**src/rtl/evm_pkg.sv**
```systemverilog
// Shared definitions for the EVM tally path: winner-scan FSM encoding and a width helper.
package evm_pkg;

    typedef enum logic [1:0] {
        ST_IDLE = 2'd0,
        ST_SCAN = 2'd1,
        ST_DONE = 2'd2
    } state_e;

    // ceil(log2(n)), never less than 1 so single-candidate builds keep a 1-bit index
    function automatic int CLOG2(input int n);
        int r;
        r = 1;
        for (int i = 1; i < 31; i++) begin
            if ((1 << i) < n) r = i + 1;
        end
        return r;
    endfunction

endpackage

```
**src/rtl/mag_compare.sv**
```systemverilog
// Enabled unsigned magnitude compare of a against b; purely combinational, zero latency.
// All outputs are forced low when en is low; no flow control.
module mag_compare #(
    parameter int WIDTH = 8
) (
    input  logic             en,
    input  logic [WIDTH-1:0] a,
    input  logic [WIDTH-1:0] b,
    output logic             eq,
    output logic             gt,
    output logic             lt
);

    assign eq = en && (a == b);
    assign gt = en && (a > b);
    assign lt = en && (a < b);

endmodule

```
**src/rtl/vote_winner_scan.sv**
```systemverilog
// Snapshots NUM_CAND counts and scans one per cycle for the lowest-index maximum; done NUM_CAND cycles after start.
// enable low stalls the scan in place; start is ignored while busy.
module vote_winner_scan
    import evm_pkg::*;
#(
    parameter int  WIDTH    = 8,
    parameter int  NUM_CAND = 4,
    localparam int IDX_W    = CLOG2(NUM_CAND)
) (
    input  logic                      clk,
    input  logic                      rst_n,
    input  logic                      start,
    input  logic                      enable,
    input  logic [NUM_CAND*WIDTH-1:0] counts_in,
    output logic                      busy,
    output logic                      done,
    output logic [IDX_W-1:0]          winner_idx,
    output logic [WIDTH-1:0]          winner_count,
    output logic                      tie,
    output logic                      no_votes
);

    localparam int              PTR_W    = IDX_W + 1;
    localparam logic [PTR_W-1:0] LAST_PTR = PTR_W'(NUM_CAND - 1);

    state_e             state_q, state_d;
    logic [WIDTH-1:0]   snap_q [NUM_CAND];
    logic [WIDTH-1:0]   snap_d [NUM_CAND];
    logic [WIDTH-1:0]   max_q, max_d;
    logic [IDX_W-1:0]   idx_q, idx_d;
    logic               tie_w_q, tie_w_d;
    logic [PTR_W-1:0]   ptr_q, ptr_d;
    logic               busy_q, busy_d;
    logic               done_q, done_d;
    logic [IDX_W-1:0]   win_idx_q, win_idx_d;
    logic [WIDTH-1:0]   win_cnt_q, win_cnt_d;
    logic               tie_q, tie_d;
    logic               nov_q, nov_d;

    logic [WIDTH-1:0]   cur_cnt;
    logic               cmp_eq, cmp_gt, cmp_lt;
    logic               step;

    always_comb begin
        cur_cnt = '0;
        for (int i = 0; i < NUM_CAND; i++) begin
            if (ptr_q == PTR_W'(i)) cur_cnt = snap_q[i];
        end
    end

    mag_compare #(.WIDTH(WIDTH)) u_cmp (
        .en (state_q == ST_SCAN && enable),
        .a  (cur_cnt),
        .b  (max_q),
        .eq (cmp_eq),
        .gt (cmp_gt),
        .lt (cmp_lt)
    );

    // Exactly one relation is reported whenever the comparator is enabled.
    assign step = cmp_gt | cmp_eq | cmp_lt;

    always_comb begin
        state_d   = state_q;
        snap_d    = snap_q;
        max_d     = max_q;
        idx_d     = idx_q;
        tie_w_d   = tie_w_q;
        ptr_d     = ptr_q;
        win_idx_d = win_idx_q;
        win_cnt_d = win_cnt_q;
        tie_d     = tie_q;
        nov_d     = nov_q;

        case (state_q)
            ST_IDLE: begin
                if (start && enable) begin
                    for (int i = 0; i < NUM_CAND; i++) snap_d[i] = counts_in[i*WIDTH +: WIDTH];
                    max_d   = counts_in[WIDTH-1:0];
                    idx_d   = '0;
                    tie_w_d = 1'b0;
                    ptr_d   = PTR_W'(1);
                    state_d = (NUM_CAND == 1) ? ST_DONE : ST_SCAN;
                end
            end
            ST_SCAN: begin
                if (step) begin
                    if (cmp_gt) begin
                        max_d   = cur_cnt;
                        idx_d   = ptr_q[IDX_W-1:0];
                        tie_w_d = 1'b0;
                    end else if (cmp_eq) begin
                        tie_w_d = 1'b1;
                    end
                    ptr_d = ptr_q + PTR_W'(1);
                    if (ptr_q == LAST_PTR) state_d = ST_DONE;
                end
            end
            ST_DONE: state_d = ST_IDLE;
            default: state_d = ST_IDLE;
        endcase

        // Results are published only on the edge into DONE so they hold steady during a scan.
        if (state_d == ST_DONE && state_q != ST_DONE) begin
            win_idx_d = idx_d;
            win_cnt_d = max_d;
            tie_d     = tie_w_d;
            nov_d     = (max_d == '0);
        end

        busy_d = (state_d != ST_IDLE);
        done_d = (state_d == ST_DONE);
    end

    always_ff @(posedge clk or negedge rst_n) begin
        if (!rst_n) begin
            state_q   <= ST_IDLE;
            for (int i = 0; i < NUM_CAND; i++) snap_q[i] <= '0;
            max_q     <= '0;
            idx_q     <= '0;
            tie_w_q   <= 1'b0;
            ptr_q     <= '0;
            busy_q    <= 1'b0;
            done_q    <= 1'b0;
            win_idx_q <= '0;
            win_cnt_q <= '0;
            tie_q     <= 1'b0;
            nov_q     <= 1'b0;
        end else begin
            state_q   <= state_d;
            snap_q    <= snap_d;
            max_q     <= max_d;
            idx_q     <= idx_d;
            tie_w_q   <= tie_w_d;
            ptr_q     <= ptr_d;
            busy_q    <= busy_d;
            done_q    <= done_d;
            win_idx_q <= win_idx_d;
            win_cnt_q <= win_cnt_d;
            tie_q     <= tie_d;
            nov_q     <= nov_d;
        end
    end

    assign busy         = busy_q;
    assign done         = done_q;
    assign winner_idx   = win_idx_q;
    assign winner_count = win_cnt_q;
    assign tie          = tie_q;
    assign no_votes     = nov_q;

endmodule
```
**config.mk**
```make
export PLATFORM = ihp-sg13g2
export DESIGN_NAME = vote_winner_scan
export DESIGN_NICKNAME = d
export VERILOG_FILES = /design/src/rtl/evm_pkg.sv /design/src/rtl/mag_compare.sv /design/src/rtl/vote_winner_scan.sv
export SDC_FILE = /design/constraint.sdc
export NUM_CORES = 1
export LEC_CHECK = 0
export BUFFER_PORTS_ARGS = -buffer_cell sg13g2_buf_1
export CAP_MARGIN = 20
export CELL_PAD_IN_SITES_DETAIL_PLACEMENT = 0
export CELL_PAD_IN_SITES_GLOBAL_PLACEMENT = 1
export CORE_ASPECT_RATIO = 1.25
export CORE_UTILIZATION = 40
export DETAILED_ROUTE_END_ITERATION = 10
export PLACE_DENSITY = 0.69
export SLEW_MARGIN = 40
export SYNTH_ARGS = -nofsm -noshare
export SYNTH_HDL_FRONTEND = slang
export SYNTH_SLANG_ARGS = --single-unit
```
**constraint.sdc**
```tcl
create_clock -name clk -period 4.3 [get_ports clk]
set_input_delay 0.86 -clock clk [delete_from_list [all_inputs] [get_ports clk]]
set_output_delay 0.86 -clock clk [all_outputs]
set_load 0.005 [all_outputs]
```
==> qor.csv, run 1 <==
stage;metric;value;unit
drt;Metal2 Wirelength;6.22;mm
drt;routed len/inst;30.0;µm
layout;P&R area growth vs syn;13.1;%
cts;total CTS buffers;17;
placed_design;PortBufs;49;
drt;mean number of vias per cell;6.66;
power;power consumption;2530;µW
critical_path;crit path DAT;2.83;ns
sta;final hold vios;0;
sta;Final min period;2.62;ns
grt;global-route wire length before repair;17.8;mm
drt;number of remaining DRC errors;0;
placed_design;post-DP HPWL;8.79;mm
grt;vias in the first global route;2619;
layout;Filler Cell Count;819;
logic_synthesis;syn_nets;330;
logic_synthesis;area leader, netlist;dfrbpq_1;
logic_synthesis;Mapped Cells;294;
critical_path;largest fanout on the critical path;7;
cts;Reg clk slew, reported paths;0.03;ns
layout;fin area;6560;µm²
floorplan;Die Area;24200;µm²
layout;# nets final;409;
floorplan;# rows;35;
sta;Slew Viols, Final;0;
grt;largest net degree at the start of global routing;17;
sta;clock skew;0.00512;ns
logic_synthesis;Syn. warnings;1;
drt;Routed Antenna Nets;0;
layout;n_diodes;0;
sta;endpoints failing setup;0;
logic_synthesis;Synth Register Bits;61;
floorplan;core footprint;14200;µm²
sta;RSZ-0062 raised after global routing;no;
floorplan;die height;170;µm
layout;multi-input logic area;2570;µm²
status;failing checks;fanout limit;
drt;DR WL Metal4;367;µm
cts;worst-skew pair later-pin latency;0.34;ns
sta;fin crit share;60.8;%
cts;CTS tree;done;
logic_synthesis;Yosys cell types;27;
cts;Bufs on Longest Clock Path;2;
flow_run;maxcap violations;0;
critical_path;CP Capture Type;flip-flop;
sta;fmax;382;MHz
placed_design;gpl congestion;0.487;
logic_synthesis;register area share after synthesis;51.5;%
logic_synthesis;Synth area leaders;dfrbpq_1, mux2_1, mux4_1;
drt;TritonRoute pass-1 iters;4;
logic_synthesis;post-synth top area share;51.5;%
power;Pwr per Cell Area;386;nW/µm²
critical_path;nature of the critical path startpoint;flip-flop;
power;Max IR drop VDD;7.54;mV
layout;proportion of layout cells with a drive suffix above 1;5.08;%
grt;final global-route overflow total;0;
placed_design;placed instance area;6150;µm²
logic_synthesis;synthesized area;5800;µm²
cts;clock root cell;buf_4;
grt;total track usage;6.86;%
floorplan;Die X;143;µm
floorplan;io pins;50;
drt;DR WL Metal3;4.62;mm
sta;Tightest Pin Transition;0.428;ns
sta;pins over their fanout limit;1;
drt;DRT Wirelength;11.2;mm
critical_path;Worst EP required;4.52;ns
cts;clk sinks;61;
sta;Rel. slew slack;82.9;%
power;leak pwr;0.511;µW
cts;quantity of gates resized following cts;0;
floorplan;Initial Util;40.9;%
status;status;finished, violations left;
drt;Iter 0 DRT Violations;142;
sta;setup TNS;0;ns
min_path;worst min-delay path class;reg2reg;
critical_path;Worst Setup Path Type;reg2reg;
cts;setup bufs post-CTS;0;
drt;vias;2491;
floorplan;Well-Tap Cells;0;
logic_synthesis;syn_area_per_cell;19.7;µm²
cts;H-tree depth;4;
layout;FF+latch area;2990;µm²
grt;initial antenna violation count;0;
cts;CTS Hold Buffers Added;0;
[critical path, cell delays in order (launching register included)]
cell and delay, ns:
dfrbpq_1 0.24, buf_1 0.20, buf_1 0.27, mux4_1 0.33, nand3_1 0.12, o21ai_1 0.14
nor2b_1 0.07, a221oi_1 0.23, o21ai_1 0.25, nand3_1 0.10, nand4_1 0.23, nor4_2 0.18
a21o_1 0.13
[placed cells by master, fill, tap and decap left out]
cell type  instances
dfrbpq_1          61
a21o_1             2
and4_1             1
buf_4              1
and3_1             3
or2_1              2
nand3_1           15
inv_1             19
or4_1              1
o21ai_1           18
xnor2_1            4
a22oi_1           12
nand2b_1           8
nor3_2             1
mux2_1            49
nor2_1            20
mux4_1             6
nor3_1             5
and2_1             6
nor2b_1            9
nand4_1            7
buf_8             16
a221oi_1           7
buf_1             70
nand2_1           20
nor4_2             1
a21oi_1           10
[Yosys cell counts]
master / instances
buf_4: 1
nand2b_1: 8
mux2_1: 49
nor4_2: 1
mux4_1: 6
a21oi_1: 10
or4_1: 1
and3_1: 3
nor2_1: 20
nor2b_1: 9
nand3_1: 15
nor3_2: 1
or2_1: 2
xnor2_1: 4
and2_1: 6
buf_1: 7
nor3_1: 5
dfrbpq_1: 61
inv_1: 16
o21ai_1: 18
a22oi_1: 12
a21o_1: 2
and4_1: 1
buf_16: 2
a221oi_1: 7
nand4_1: 7
nand2_1: 20
[final timing paths]
path	startpoint	end	slack (ns)	cells after the start
max	ptr_q[0]	no_votes	1.68	12
min	tie	tie	0.30	2
max reg2reg	ptr_q[0]	no_votes	1.68	12
min reg2reg	tie	tie	0.30	2
max in group asynchronous	rst_n	winner_count[2]	2.91	3
min in group asynchronous	rst_n	ptr_q[2]	0.84	1
[cell type report]
class                           count  area share (%)
Sequential cell                    61            45.6
Multi-Input combinational cell    207            39.1
Timing Repair Buffer               70            7.75
Clock buffer                       17            5.98
Inverter                           16            1.33
Clock inverter                      3           0.249
[sequential cells by signal (all words and copies together), names as in the netlist]
signal        flops
no_votes          1
done              1
max_q             8
winner_count      8
winner_idx        2
snap_q           32
ptr_q             3
tie               1
state_q           1
busy              1
tie_w_q           1
idx_q             2
[stage by stage]
step	hold WS, ns	instances	setup WS [ns]	utilization, %
after floorplan	0.274	294	2.26	-
after global placement	0.289	354	1.77	43.4
after detailed placement	0.293	354	1.69	43.4
after CTS	0.305	374	1.68	46.3
after global routing	0.325	374	1.44	46.3
final	0.304	374	1.68	46.3
[power breakdown]
group          switching [µW]  internal (µW)  total, µW
combinational             426            399        825
sequential                123           1130       1250
clock                     169            282        452
total                     718           1810       2530
[layer usage]
layer	share of wire, %	vias up	GRT usage, %
Metal1	-	1277	-
Metal2	56	1158	17.7
Metal3	41	56	10.2
Metal4	3.3	0	0.301
Metal5	0	-	0
[cells by family after synthesis]
| family | Yosys count | synth area share, % |
|---|---|---|
| AND/OR/NAND/NOR | 99 | 15.2 |
| XOR/XNOR | 4 | 1.00 |
| buffers and inverters | 26 | 4.19 |
| multiplexers | 55 | 19.3 |
| flip-flops | 61 | 51.5 |
| AO/OA/AOI/OAI | 49 | 8.82 |
Note: power is estimated with default switching activity, not from simulation.
==> run 2, diff against run 1 <==
==> constraint.sdc (replaced) <==
create_clock -name clk -period 2.7 [get_ports clk]
set_input_delay 0.54 -clock clk [delete_from_list [all_inputs] [get_ports clk]]
set_output_delay 0.54 -clock clk [all_outputs]
set_load 0.005 [all_outputs]
==> run 2 against run 1 <==
  * The run still ends with fanout limit unresolved
  * Largest power group unchanged
  * Setup slack lost 1.4 ns
  * Final area up 0.58%
  * Wire length decreased by 0.87%
  * Fmax increased by 9.6%
  * Clock-buffer cell count unchanged
  * Highest routed layer unchanged
  * Critical path type unchanged
  * Sequential share of layout area fell by 0.26 points
  * Sequential power is 60% higher
  * Clock skew grew 0.00096 ns
==> qor.csv, run 2 (synthesis gave the netlist of run 1 again) <==
stage;metric;value;unit;change
flow_run;maxcap violations;0;;unchanged
layout;# nets final;411;;+0.49%
grt;final global-route overflow total;0;;unchanged
min_path;worst min-delay path class;reg2reg;;
drt;vias;2468;;-0.92%
power;Max IR drop VDD;3.84;mV;-49%
status;status;finished, violations left;;
layout;most frequent cells in the layout;buf_1, dfrbpq_1, mux2_1;;
cts;clock root cell;buf_4;;
power;leak pwr;0.508;µW;-0.55%
layout;P&R area growth vs syn;13.8;%;
floorplan;Well-Tap Cells;0;;unchanged
critical_path;Worst Setup Path Type;reg2reg;;
power;Pwr per Cell Area;611;nW/µm²;+58%
grt;initial antenna violation count;0;;unchanged
drt;routed len/inst;29.6;µm;-1.4%
floorplan;Die X;143;µm;unchanged
drt;Iter 0 DRT Violations;141;;-0.70%
cts;total CTS buffers;17;;unchanged
sta;pins over their fanout limit;1;;unchanged
status;failing checks;fanout limit;;
cts;clk sinks;61;;unchanged
sta;setup TNS;0;ns;unchanged
grt;total track usage;6.67;%;-0.19 points
cts;CTS Hold Buffers Added;0;;unchanged
layout;Top reg by flops;snap_q;;
grt;largest net degree at the start of global routing;17;;unchanged
sta;final hold vios;0;;unchanged
floorplan;Die Area;24200;µm²;unchanged
sta;fin crit share;88.4;%;+28 points
floorplan;# rows;35;;unchanged
drt;mean number of vias per cell;6.56;;-1.5%
sta;RSZ-0062 raised after global routing;no;;
layout;fin area;6600;µm²;+0.58%
cts;CTS tree;done;;
floorplan;core footprint;14200;µm²;unchanged
sta;Final min period;2.39;ns;-0.229 ns
placed_design;Cells after DPL;356;;+0.56%
layout;fin util;46.6;%;+0.27 points
layout;proportion of layout cells with a drive suffix above 1;6.38;%;+1.3 points
floorplan;die height;170;µm;unchanged
power;clock network power share;17.5;%;-0.4 points
sta;Rel. slew slack;84.4;%;+1.5 points
grt;vias in the first global route;2655;;+1.4%
cts;worst-skew pair later-pin latency;0.33;ns;about the same
cts;Reg clk slew, reported paths;0.03;ns;about the same
critical_path;largest fanout on the critical path;7;;unchanged
cts;setup bufs post-CTS;0;;unchanged
cts;Bufs on Longest Clock Path;2;;unchanged
drt;DRT Wirelength;11.1;mm;-0.87%
layout;max reg flops;32;;unchanged
layout;Cell Count, Final, Fillers Out;376;;+0.53%
placed_design;post-DP HPWL;8.91;mm;+1.4%
drt;TritonRoute pass-1 iters;4;;unchanged
cts;quantity of gates resized following cts;0;;unchanged
floorplan;io pins;50;;unchanged
placed_design;PortBufs;49;;unchanged
sta;endpoints failing setup;0;;unchanged
drt;Routed Antenna Nets;0;;unchanged
cts;H-tree depth;4;;unchanged
critical_path;CP Capture Type;flip-flop;;
layout;commonest non-fill, non-tap cell in the layout;buf_1;;
layout;n_diodes;0;;unchanged
grt;global-route wire length before repair;17.6;mm;-1.2%
power;Internal Power;2900;µW;+60%
critical_path;Worst EP required;2.91;ns;-1.61 ns
sta;fmax;419;MHz;+9.6%
drt;number of remaining DRC errors;0;;unchanged
power;Psw;1130;µW;+57%
sta;Slew Viols, Final;0;;unchanged
critical_path;crit path DAT;2.60;ns;-0.23 ns
placed_design;gpl congestion;0.485;;-0.41%
sta;clock skew;0.00609;ns;+0.000965 ns
critical_path;nature of the critical path startpoint;flip-flop;;
power;sequential share of power;49.6;%;about the same
power;sw frac;28.0;%;-0.34 points
power;Comb pwr share;32.9;%;+0.3 points
floorplan;Initial Util;40.9;%;unchanged
sta;Tightest Pin Transition;0.392;ns;-0.0365 ns
placed_design;placed instance area;6190;µm²;+0.62%
==> run 2: path summary, 6_finish.rpt <==
kind,startpoint,to,slack (ns),depth (start not counted)
max,ptr_q[0],no_votes,0.31,12
min,winner_count[3],winner_count[3],0.30,2
max reg2reg,ptr_q[0],no_votes,0.31,12
max in group asynchronous,rst_n,snap_q[4],1.60,4
min reg2reg,winner_count[3],winner_count[3],0.30,2
min in group asynchronous,rst_n,winner_count[6],0.49,1
==> run 2: critical path, cell delays in order (launching register included) <==
cell      delay, ns
dfrbpq_1       0.29
buf_8          0.14
buf_1          0.14
mux2_1         0.20
a22oi_1        0.20
xnor2_1        0.14
and3_1         0.15
nand4_1        0.19
o21ai_1        0.21
or4_1          0.16
nand3_1        0.15
nor4_2         0.17
a21o_1         0.13
==> run 2: power by group through the flow <==
stage | Sequential [µW] | Clock [µW] | Combinational [µW]
6_report | 2000 | 705 | 1330
5_1_grt | 2040 | 762 | 1470
4_1_cts | 2010 | 720 | 1330
3_5_place_dp | 2020 | 0 | 1320
3_3_place_gp | 2020 | 0 | 1310
2_1_floorplan | 1930 | 0 | 1080
==> run 2: area by class of cell <==
class	count	area, µm²
Inverter	16	87.1
Clock buffer	17	392
Sequential cell	61	2990
Timing Repair Buffer	72	546
Clock inverter	3	16.3
Fill cell	829	7560
Multi-Input combinational cell	207	2570
==> run 2: per-stage QoR <==
stage / total power [µW] / hold slack, ns / setup slack (ns)
final: 4030 / 0.300 / 0.313
after global routing: 4280 / 0.317 / 0.100
after CTS: 4060 / 0.304 / 0.290
after detailed placement: 3340 / 0.294 / 0.297
after global placement: 3330 / 0.293 / 0.404
after floorplan: 3010 / 0.274 / 0.815
==> run 2: layer usage <==
layer / vias to the layer above / GRT usage, % / wire length [µm] / part of all wire [%]
Metal1: 1285 / - / - / -
Metal2: 1129 / 16.9 / 6230 / 56
Metal3: 54 / 10.3 / 4550 / 41
Metal4: 0 / 0.132 / 332 / 3.0
Metal5: - / 0 / 0 / 0
